`src/rtl/codificador_hamming_tx.sv`:
```
// SECDED Hamming(8,4) transmit encoder with a single-entry registered output stage.
// Define HAMMING_TX_INYECCION_EN to build the one-shot codeword error-injection path.
module codificador_hamming_tx (
  input  logic       reloj,
  input  logic       reset,
  input  logic [3:0] dato,
  input  logic       valido_entrada,
  output logic       listo_entrada,
  output logic [7:0] palabra,
  output logic       valido_salida,
  input  logic       listo_salida,
  input  logic [7:0] mascara_error,
  input  logic       inyectar,
  output logic       inyeccion_armada,
  output logic [7:0] contador_palabras
);

  typedef enum logic {VACIO = 1'b0, LLENO = 1'b1} estado_t;

  estado_t    estado_q, estado_d;
  logic [7:0] palabra_q, palabra_d;
  logic [7:0] cnt_q, cnt_d;
  logic [7:0] codificada;
  logic [7:0] mascara_ef;
  logic       xfer_in, xfer_out;

  // palabra[i] carries Hamming position i+1; bit 7 is overall even parity.
  always_comb begin
    codificada    = 8'h00;
    codificada[2] = dato[0];
    codificada[4] = dato[1];
    codificada[5] = dato[2];
    codificada[6] = dato[3];
    codificada[0] = dato[0] ^ dato[1] ^ dato[3];
    codificada[1] = dato[0] ^ dato[2] ^ dato[3];
    codificada[3] = dato[1] ^ dato[2] ^ dato[3];
    codificada[7] = ^codificada[6:0];
  end

  assign valido_salida     = (estado_q == LLENO);
  assign listo_entrada     = reset || !valido_salida || listo_salida;
  assign xfer_in           = !reset && valido_entrada && listo_entrada;
  assign xfer_out          = valido_salida && listo_salida;
  assign palabra           = palabra_q;
  assign contador_palabras = cnt_q;

`ifdef HAMMING_TX_INYECCION_EN
  logic [7:0] mascara_q, mascara_d;
  logic       armada_q, armada_d;

  // A pulse coinciding with a transfer in hits that same word and never arms.
  assign mascara_ef = inyectar ? mascara_error : (armada_q ? mascara_q : 8'h00);

  always_comb begin
    mascara_d = mascara_q;
    armada_d  = armada_q;
    if (xfer_in) begin
      armada_d = 1'b0;
    end else if (inyectar) begin
      armada_d  = 1'b1;
      mascara_d = mascara_error;
    end
  end

  always_ff @(posedge reloj) begin
    if (reset) begin
      mascara_q <= 8'h00;
      armada_q  <= 1'b0;
    end else begin
      mascara_q <= mascara_d;
      armada_q  <= armada_d;
    end
  end

  assign inyeccion_armada = armada_q;
`else
  logic unused_iny;
  assign unused_iny       = ^{mascara_error, inyectar};
  assign mascara_ef       = 8'h00;
  assign inyeccion_armada = 1'b0;
`endif

  always_comb begin
    estado_d  = estado_q;
    palabra_d = palabra_q;
    cnt_d     = cnt_q;
    if (xfer_out) cnt_d = cnt_q + 8'd1;
    unique case (estado_q)
      VACIO: if (xfer_in) estado_d = LLENO;
      LLENO: if (xfer_out && !xfer_in) estado_d = VACIO;
      default: estado_d = VACIO;
    endcase
    if (xfer_in) palabra_d = codificada ^ mascara_ef;
  end

  always_ff @(posedge reloj) begin
    if (reset) begin
      estado_q  <= VACIO;
      palabra_q <= 8'h00;
      cnt_q     <= 8'h00;
    end else begin
      estado_q  <= estado_d;
      palabra_q <= palabra_d;
      cnt_q     <= cnt_d;
    end
  end

endmodule

```
`config.mk`:
```
export PLATFORM = asap7
export DESIGN_NAME = codificador_hamming_tx
export DESIGN_NICKNAME = d
export VERILOG_FILES = /design/src/rtl/codificador_hamming_tx.sv
export SDC_FILE = /design/constraint.sdc
export NUM_CORES = 1
export LEC_CHECK = 0
export BUFFER_PORTS_ARGS = -buffer_cell BUFx3_ASAP7_75t_R
export CAP_MARGIN = 5
export CORE_MARGIN = 1.2
export CORE_UTILIZATION = 52
export CORNER = TC
export CTS_CLUSTER_SIZE = 20
export DETAILED_ROUTE_END_ITERATION = 8
export GPL_TIMING_DRIVEN = 0
export PLACE_DENSITY = 0.91
export SLEW_MARGIN = 0
export SYNTH_ARGS = -nofsm -noshare
export SYNTH_HDL_FRONTEND = slang
export SYNTH_SLANG_ARGS = --single-unit
```
`constraint.sdc`:
```
# times in ps, capacitances in fF
create_clock -name reloj -period 520 [get_ports reloj]
set_input_delay 52 -clock reloj [delete_from_list [all_inputs] [get_ports reloj]]
set_output_delay 52 -clock reloj [all_outputs]
set_load 5 [all_outputs]
```
==> flow_summary_export.csv, run 1 <==
group,metric,value,unit
cts,cts_sinks,17,
timing,period_minus_slack,237,ps
logic_synthesis,synthTopCellsByArea,"DFFHQNx1 43%, XNOR2x2 9.7%, AO21x1 9.1%, AND3x1 8.4%, INVx1 7.6%",
die,dieArea,50.5,um^2
logic_synthesis,synthDistinctLibCells,18,
logic_synthesis,yosysWarningCount,1,
logic_synthesis,ys_seq_area_share,43.0,%
timing,fmax,4220,MHz
global_routing,overflow,0,
setup_path,crit_fanout,6,
timing,fin_setup_tns,0,ps
cts,cts_buffers,3,
worst_hold_path,worstHoldStart,"dato[2]",
routing,ant_nets,0,
die,die_h,7.11,um
setup_path,cp-start-kind,"register",
logic_synthesis,synth_area_leader_cell,"DFFHQNx1",
setup_path,reg2reg_depth,4,
routing,drc,0,
cts,htreeDepth,1,
finish,multiInputGateArea,5.42,um^2
timing,slew_headroom,82.5,%
run_status,outcome,"finished clean",
die,core,20.1,um^2
cts,ctsHoldBuffers,0,
cts,cts-resized-gates,0,
logic_synthesis,yosysTopAreaCellShare,43.0,%
logic_synthesis,syn_area,11.5,um^2
finish,diodes,0,
global_routing,grt_pass1_wl,346,um
job,max_cap_violations,0,
logic_synthesis,synth_common_cells,"20 x INVx1, 17 x DFFHQNx1, 12 x AO21x1, 11 x AND3x1, 7 x XNOR2x2",
worst_hold_path,holdCritPathClass,"primary input to register",
logic_synthesis,synthArstFlopShare,0,%
timing,setup_violations,0,
finish,final_util,74.4,%
global_routing,grt_use_total,5.28,%
logic_synthesis,ys_seq_elements,17,
timing,period_share,45.6,%
routing,num_vias,856,
setup_path,worstSetupPathType,"register to register",
logic_synthesis,postSynthAreaPerCell,0.123,um^2
setup_path,crit_required,562,ps
cts,clk_latency,44,ps
die,die_w,7.11,um
timing,maxSlewViolCount,0,
logic_synthesis,synth_nets,111,
finish,drive_above_1_share,39.0,%
timing,finalClockSkew,3.51,ps
placed_design,portBuffers,25,
die,start_util,57.4,%
placed_design,gp_congestion,0.462,
global_routing,grt_pass1_vias,847,
die,core.rowCount,16,
cts,root_buffer,"BUFx2",
timing,tightest_slew,55.9,ps
routing,wl,209,um
power_and_ir_drop,p_leak,14.1,nW
logic_synthesis,yosysMostFrequentCell,"INVx1",
global_routing,grt_max_degree,11,
routing,avgRoutedWirePerCell,1.35,um
placed_design,dpl.hpwl,173,um
logic_synthesis,syn-instance-count,94,
routing,avgViaCountPerCell,5.52,
setup_path,cp-end-kind,"register",
finish,nets,141,
finish,regArea,4.96,um^2
worst_hold_path,whs_path_depth,2,
finish,fill_cells,107,
logic_synthesis,synth-main-ff-cell,"DFFHQNx1",
cts,clk_pin_slew,30,ps
die,ios,36,
timing,finalHoldViolCount,0,
cts,cts_setup_buffers,0,
setup_path,reg2reg_from,"valido_salida",
routing,dr.pass1.iters,3,
routing,drt_iter0_markers,32,
power_and_ir_drop,ir_drop,1890,uV
setup_path,worstPathArrival,279,ps
power_and_ir_drop,power_density,5360,mW/mm^2
cts,cts.path.max_buffers,2,
cts,cts_tree,"done",
finish,area_delta_synth_final,29.6,%
setup_path,crit_start,"valido_salida",
timing,rsz0062_at_grt,"false",
[state kept, by name (all words and copies together) (netlist names)]
| register | cells |
|---|---|
| palabra | 8 |
| valido_salida | 1 |
| contador_palabras | 8 |
[metrics by stage]
step / worst slack, ps / hold slack, ps / power (mW) / instance area (um^2) / cells
after global routing: 278 / 26.3 / 0.0822 / 14.9 / 155
after CTS: 283 / 27.3 / 0.0805 / 14.9 / 155
final: 283 / 28.0 / 0.0801 / 14.9 / 155
after floorplan: 295 / 60.2 / 0.0562 / 11.5 / 94
after detailed placement: 288 / 70.3 / 0.0622 / 14.6 / 151
after global placement: 292 / 69.5 / 0.0620 / 14.6 / 151
[area by class of cell]
class	instances	area share (%)
Buffer	3	1.46
Clock buffer	4	1.95
Inverter	20	5.86
Multi-Input combinational cell	53	36.3
Sequential cell	17	33.2
Tap cell	32	6.25
Tie cell	1	0.293
Timing Repair Buffer	25	14.6
[cells in the final DEF, fill, tap and decap left out, types with 2 or more instances in the layout]
| cell | instances |
|---|---|
| AND2x2 | 2 |
| AND3x1 | 11 |
| AND5x1 | 3 |
| AO21x1 | 12 |
| BUFx2 | 7 |
| BUFx3 | 25 |
| DFFHQNx1 | 17 |
| INVx1 | 20 |
| NOR2x1 | 4 |
| OA211x2 | 2 |
| OA21x2 | 3 |
| OR3x1 | 4 |
| XNOR2x2 | 7 |
[worst max-delay path, cell delays in order (launching register included)]
cell,delay [ps]
DFFHQNx1,75
OR2x2,34
OR5x1,58
OR4x1,42
AO21x2,25
[layer usage]
metal / part of all wire, % / track usage (%) / routed length, um
M2: 39 / 11.2 / 82
M3: 46 / 9.96 / 96
M4: 7.2 / 2.17 / 15
M5: 6.7 / 2.56 / 14
M6: 0 / 0 / 0
M7: 0 / 0 / 0
[kinds of logic after synthesis]
group           synth area share, %
buf+inv                        9.49
compound gates                 15.7
simple gates                   21.6
other cells                   0.380
xor+xnor                       9.75
flops                          43.0
[worst paths after layout]
path | to | slack, ps
worst max-delay path | contador_palabras[7] | 283
worst min-delay path | palabra[5] | 28
worst max register to register | contador_palabras[7] | 283
worst min register to register | contador_palabras[3] | 71
[where the power goes]
| part | internal, mW | total, mW | switching [mW] | leakage [nW] |
|---|---|---|---|---|
| Clock | 0.00786 | 0.0196 | 0.0118 | 0.273 |
| Combinational | 0.00890 | 0.0185 | 0.00963 | 10.1 |
| Sequential | 0.0410 | 0.0419 | 0.000877 | 3.79 |
| Total | 0.0578 | 0.0801 | 0.0223 | 14.1 |
(Power assumes the default switching activity.)
==> run 2: changes to the inputs <==
--- a/config.mk
+++ b/config.mk
@@ -8,12 +8,12 @@
 export BUFFER_PORTS_ARGS = -buffer_cell BUFx3_ASAP7_75t_R
 export CAP_MARGIN = 5
 export CORE_MARGIN = 1.2
-export CORE_UTILIZATION = 52
+export CORE_UTILIZATION = 48
 export CORNER = TC
 export CTS_CLUSTER_SIZE = 20
 export DETAILED_ROUTE_END_ITERATION = 8
 export GPL_TIMING_DRIVEN = 0
-export PLACE_DENSITY = 0.91
+export PLACE_DENSITY = 0.86
 export SLEW_MARGIN = 0
 export SYNTH_ARGS = -nofsm -noshare
 export SYNTH_HDL_FRONTEND = slang
==> constraint.sdc (replaced) <==
# times in ps, capacitances in fF
create_clock -name reloj -period 239 [get_ports reloj]
set_input_delay 23.9 -clock reloj [delete_from_list [all_inputs] [get_ports reloj]]
set_output_delay 23.9 -clock reloj [all_outputs]
set_load 5 [all_outputs]
==> flow_summary_export.csv, run 2 (synthesized netlist as in run 1, its figures left out) <==
group,metric,value,unit
finish,layout_commonest_cell,"BUFx3",
placed_design,gp_congestion,0.454,
finish,final_util,72.1,%
timing,setup_violations,0,
finish,layout_common_cells,"27 x BUFx3, 20 x INVx1, 16 x DFFHQNx1, 12 x AO21x1",
setup_path,critPathTopFamily,"simple AND/OR/NAND/NOR gates",
routing,drc,0,
timing,rsz0062_at_grt,"false",
power_and_ir_drop,power_density,13700,mW/mm^2
cts,clk_pin_slew,34,ps
global_routing,grt_use_total,5.66,%
timing,tightest_slew,60.8,ps
finish,diodes,0,
die,die_w,7.30,um
run_status,outcome,"finished clean",
placed_design,dpl.hpwl,167,um
placed_design,portBuffers,25,
routing,m4WireLength,15,um
die,dieArea,53.3,um^2
die,core.rowCount,17,
setup_path,critPathMaxStageDelay,76,ps
setup_path,crit_chain,"OR2x2 > OR5x1 > OR3x1 > AO21x1",
routing,avgRoutedWirePerCell,1.41,um
timing,fin_ws,8.40,ps
job,max_cap_violations,0,
finish,fill_cells,125,
die,ios,36,
die,core,22.1,um^2
worst_hold_path,holdCritPathClass,"primary input to register",
worst_hold_path,whs_path_depth,3,
global_routing,grt_pass1_wl,368,um
finish,multiInputGateArea,5.42,um^2
global_routing,overflow,0,
setup_path,crit_path_top_delay_cell,"DFFHQNx2",
setup_path,reg2reg_depth,4,
setup_path,crit_required,283,ps
routing,wl,232,um
finish,nets,148,
power_and_ir_drop,p_leak,15.4,nW
cts,cts_buffers,3,
worst_hold_path,worstHoldStart,"reset",
setup_path,path_depth,4,
routing,drt_iter0_markers,28,
setup_path,cp-start-kind,"register",
timing,period_minus_slack,231,ps
setup_path,reg2reg_from,"valido_salida",
cts,root_buffer,"BUFx2",
cts,cts.path.max_buffers,2,
finish,drive_above_1_share,43.1,%
routing,wl_m2,83,um
setup_path,worstSetupPathType,"register to register",
routing,num_vias,921,
placed_design,dp_slack,9.88,ps
routing,dr.pass1.iters,2,
timing,finalHoldViolCount,0,
cts,cts_sinks,17,
timing,maxSlewViolCount,0,
timing,slew_headroom,81.0,%
setup_path,crit_start,"valido_salida",
timing,finalClockSkew,4.49,ps
cts,clk_latency,46,ps
routing,avgViaCountPerCell,5.62,
die,die_h,7.30,um
setup_path,worstPathArrival,275,ps
cts,cts_tree,"done",
timing,period_share,96.5,%
die,start_util,52.2,%
finish,area_delta_synth_final,38.1,%
routing,ant_nets,0,
timing,fmax,4340,MHz
setup_path,worstPathBufferInverterCount,0,
global_routing,grt_max_degree,12,
finish,regArea,4.97,um^2
cts,htreeDepth,1,
setup_path,crit_fanout,5,
routing,wl_m3,109,um
global_routing,grt_pass1_vias,909,
power_and_ir_drop,ir_drop,5690,uV
timing,fin_setup_tns,0,ps
setup_path,cp-end-kind,"register",
[run 2: per-stage QoR]
step | area [um^2] | instances | total power, mW | hold WS [ps]
floorplan | 11.5 | 94 | 0.122 | 32.1
global placement | 14.7 | 153 | 0.135 | 52.4
detailed placement | 14.7 | 153 | 0.135 | 52.3
CTS | 15.7 | 162 | 0.217 | 3.65
global route | 15.9 | 164 | 0.223 | 4.36
finish | 15.9 | 164 | 0.218 | 4.77
[run 2: where the power goes]
| group | switching [mW] | leakage [nW] | internal, mW | total, mW |
|---|---|---|---|---|
| registers | 0.00183 | 3.84 | 0.0893 | 0.0912 |
| clock network | 0.0292 | 0.921 | 0.0544 | 0.0836 |
| logic | 0.0219 | 10.7 | 0.0211 | 0.0431 |
| total | 0.0530 | 15.4 | 0.165 | 0.218 |
[run 2: worst paths after layout]
path,end,slack (ps)
setup / recovery,contador_palabras[6],8
setup reg to reg,contador_palabras[6],8
hold / removal,contador_palabras[6],5
hold reg to reg,contador_palabras[3],68
[run 2: what timing repair did]
action | CTS | global route
hold buffers | 5 | 0
endpoints found under the hold margin | 5 | 0
endpoints found under the setup margin | 0 | 2
setup buffers | 0 | 2
gates resized for setup | 0 | 1
[run 2: cell type report]
type,count,share of cell area [%]
repair buffers,32,17.1
flip-flops and latches,17,31.3
well taps,34,6.23
multi-input cells,53,34.1
clock buffers,4,4.12
inverters,20,5.50
plain buffers,3,1.37
tie cells,1,0.275
[run 2: layer usage]
metal	up-vias	track usage, %	part of all wire [%]
M1	378	-	-
M2	472	10.8	36
M3	47	10.6	47
M4	24	2.35	6.5
M5	0	4.42	9.9
M6	0	0	0
M7	-	0	0
[run 2: worst reg2reg max path: stages (launching register included)]
cell and delay (ps):
DFFHQNx2 76, OR2x2 33, OR5x1 59, OR3x1 38, AO21x1 23
==> run 3: changes to the inputs <==
--- a/config.mk
+++ b/config.mk
@@ -7,6 +7,7 @@
 export LEC_CHECK = 0
 export BUFFER_PORTS_ARGS = -buffer_cell BUFx3_ASAP7_75t_R
 export CAP_MARGIN = 5
+export CORE_ASPECT_RATIO = 0.75
 export CORE_MARGIN = 1.2
 export CORE_UTILIZATION = 48
 export CORNER = TC
==> flow_summary_export.csv, run 3 (synthesized netlist as in run 1, its figures left out) <==
group,metric,value,unit
run_status,outcome,"finished clean",
routing,drc,0,
finish,layout_commonest_cell,"BUFx3",
setup_path,worstPathBufferInverterCount,0,
finish,diodes,0,
finish,fill_cells,122,
power_and_ir_drop,p_leak,14.9,nW
power_and_ir_drop,ir_drop,5500,uV
cts,cts_buffers,3,
timing,setup_violations,0,
placed_design,placed_cell_area,14.6,um^2
routing,ant_nets,0,
die,die_h,6.64,um
timing,maxSlewViolCount,0,
setup_path,critPathMaxStageDelay,76,ps
finish,layout_common_cells,"26 x BUFx3, 20 x INVx1, 16 x DFFHQNx1, 12 x AO21x1",
finish,final_util,68.7,%
placed_design,portBuffers,25,
die,die_w,8.06,um
placed_design,dp.cells,149,
setup_path,crit_required,284,ps
global_routing,grt_use_total,5.50,%
timing,slew_headroom,81.8,%
setup_path,cp-start-kind,"register",
cts,clk_latency,44,ps
die,dieArea,53.5,um^2
setup_path,worstPathArrival,279,ps
cts,cts_tree,"done",
setup_path,crit_fanout,6,
timing,fin_setup_tns,0,ps
die,core.rowCount,15,
timing,period_minus_slack,234,ps
finish,drive_above_1_share,42.6,%
routing,wl,234,um
global_routing,grt_max_degree,11,
timing,tightest_slew,58.2,ps
timing,rsz0062_at_grt,"false",
timing,finalHoldViolCount,0,
power_and_ir_drop,total_power,192,uW
timing,fmax,4280,MHz
timing,finalClockSkew,1.50,ps
global_routing,overflow,0,
job,max_cap_violations,0,
cts,htreeDepth,1,
routing,avgViaCountPerCell,5.82,
finish,instances_no_fill,159,
routing,dr.pass1.iters,2,
finish,nets,147,
cts,cts.path.max_buffers,2,
die,core,22.5,um^2
cts,clk_pin_slew,32,ps
finish,area_delta_synth_final,34.3,%
setup_path,critPathTopFamily,"simple AND/OR/NAND/NOR gates",
setup_path,worstSetupPathType,"register to register",
power_and_ir_drop,power_density,12400,mW/mm^2
die,ios,36,
setup_path,crit_path_top_delay_cell,"DFFHQNx2",
setup_path,crit_chain,"OR2x2 > OR5x1 > OR4x1 > AO21x2",
timing,period_share,97.7,%
routing,num_vias,925,
global_routing,grt_pass1_wl,380,um
placed_design,dp_slack,5.82,ps
cts,cts_sinks,17,
global_routing,grt_pass1_vias,889,
timing,fin_ws,5.46,ps
finish,finalInstanceArea,15.5,um^2
worst_hold_path,holdCritPathClass,"primary input to register",
routing,drt_iter0_markers,8,
setup_path,cp-end-kind,"register",
timing,holdWs,3.80,ps
cts,root_buffer,"BUFx2",
die,start_util,51.1,%
placed_design,gp_congestion,0.470,
routing,avgRoutedWirePerCell,1.47,um
placed_design,dpl.hpwl,184,um
==> run 3: timing repair <==
item | 4_1_cts | 5_1_grt
endpoints found under the hold margin | 3 | 2
setup endpoints to repair | 0 | 1
setup buffers | 0 | 1
hold buffers | 3 | 2
gates resized for setup | 0 | 1
==> run 3: path summary, 6_finish.rpt <==
kind,slack [ps],depth (start not counted),start,to
setup / recovery,5,4,valido_salida,contador_palabras[7]
hold / removal,4,3,reset,contador_palabras[6]
setup reg to reg,5,4,valido_salida,contador_palabras[7]
hold reg to reg,66,2,contador_palabras[2],contador_palabras[3]
==> run 3: power breakdown <==
part           total (mW)  switching, mW  internal (mW)
clock              0.0575         0.0271         0.0304
sequential         0.0913        0.00192         0.0894
combinational      0.0427         0.0220         0.0207
==> run 3: metal layers <==
layer | up-vias | wire, um | global-route usage [%]
M5 | 0 | 17 | 2.31
M1 | 376 | - | -
M4 | 20 | 18 | 3.08
M3 | 56 | 108 | 10.8
M2 | 473 | 89 | 10.7
M6 | 0 | 0 | 0
M7 | - | 0 | 0
==> run 3: cell type report <==
type                    count  area (um^2)  share of cell area [%]
multi-input cells          53         5.42                    35.1
clock buffers               4        0.423                    2.73
tie cells                   1       0.0437                   0.283
repair buffers             31         2.64                    17.1
well taps                  30        0.875                    5.66
inverters                  20        0.875                    5.66
flip-flops and latches     17         4.97                    32.1
plain buffers               3        0.219                    1.41
==> run 3: tightest hold or removal path: stages <==
cell and delay (ps):
BUFx3 16, NOR2x1 9, AO21x1 19
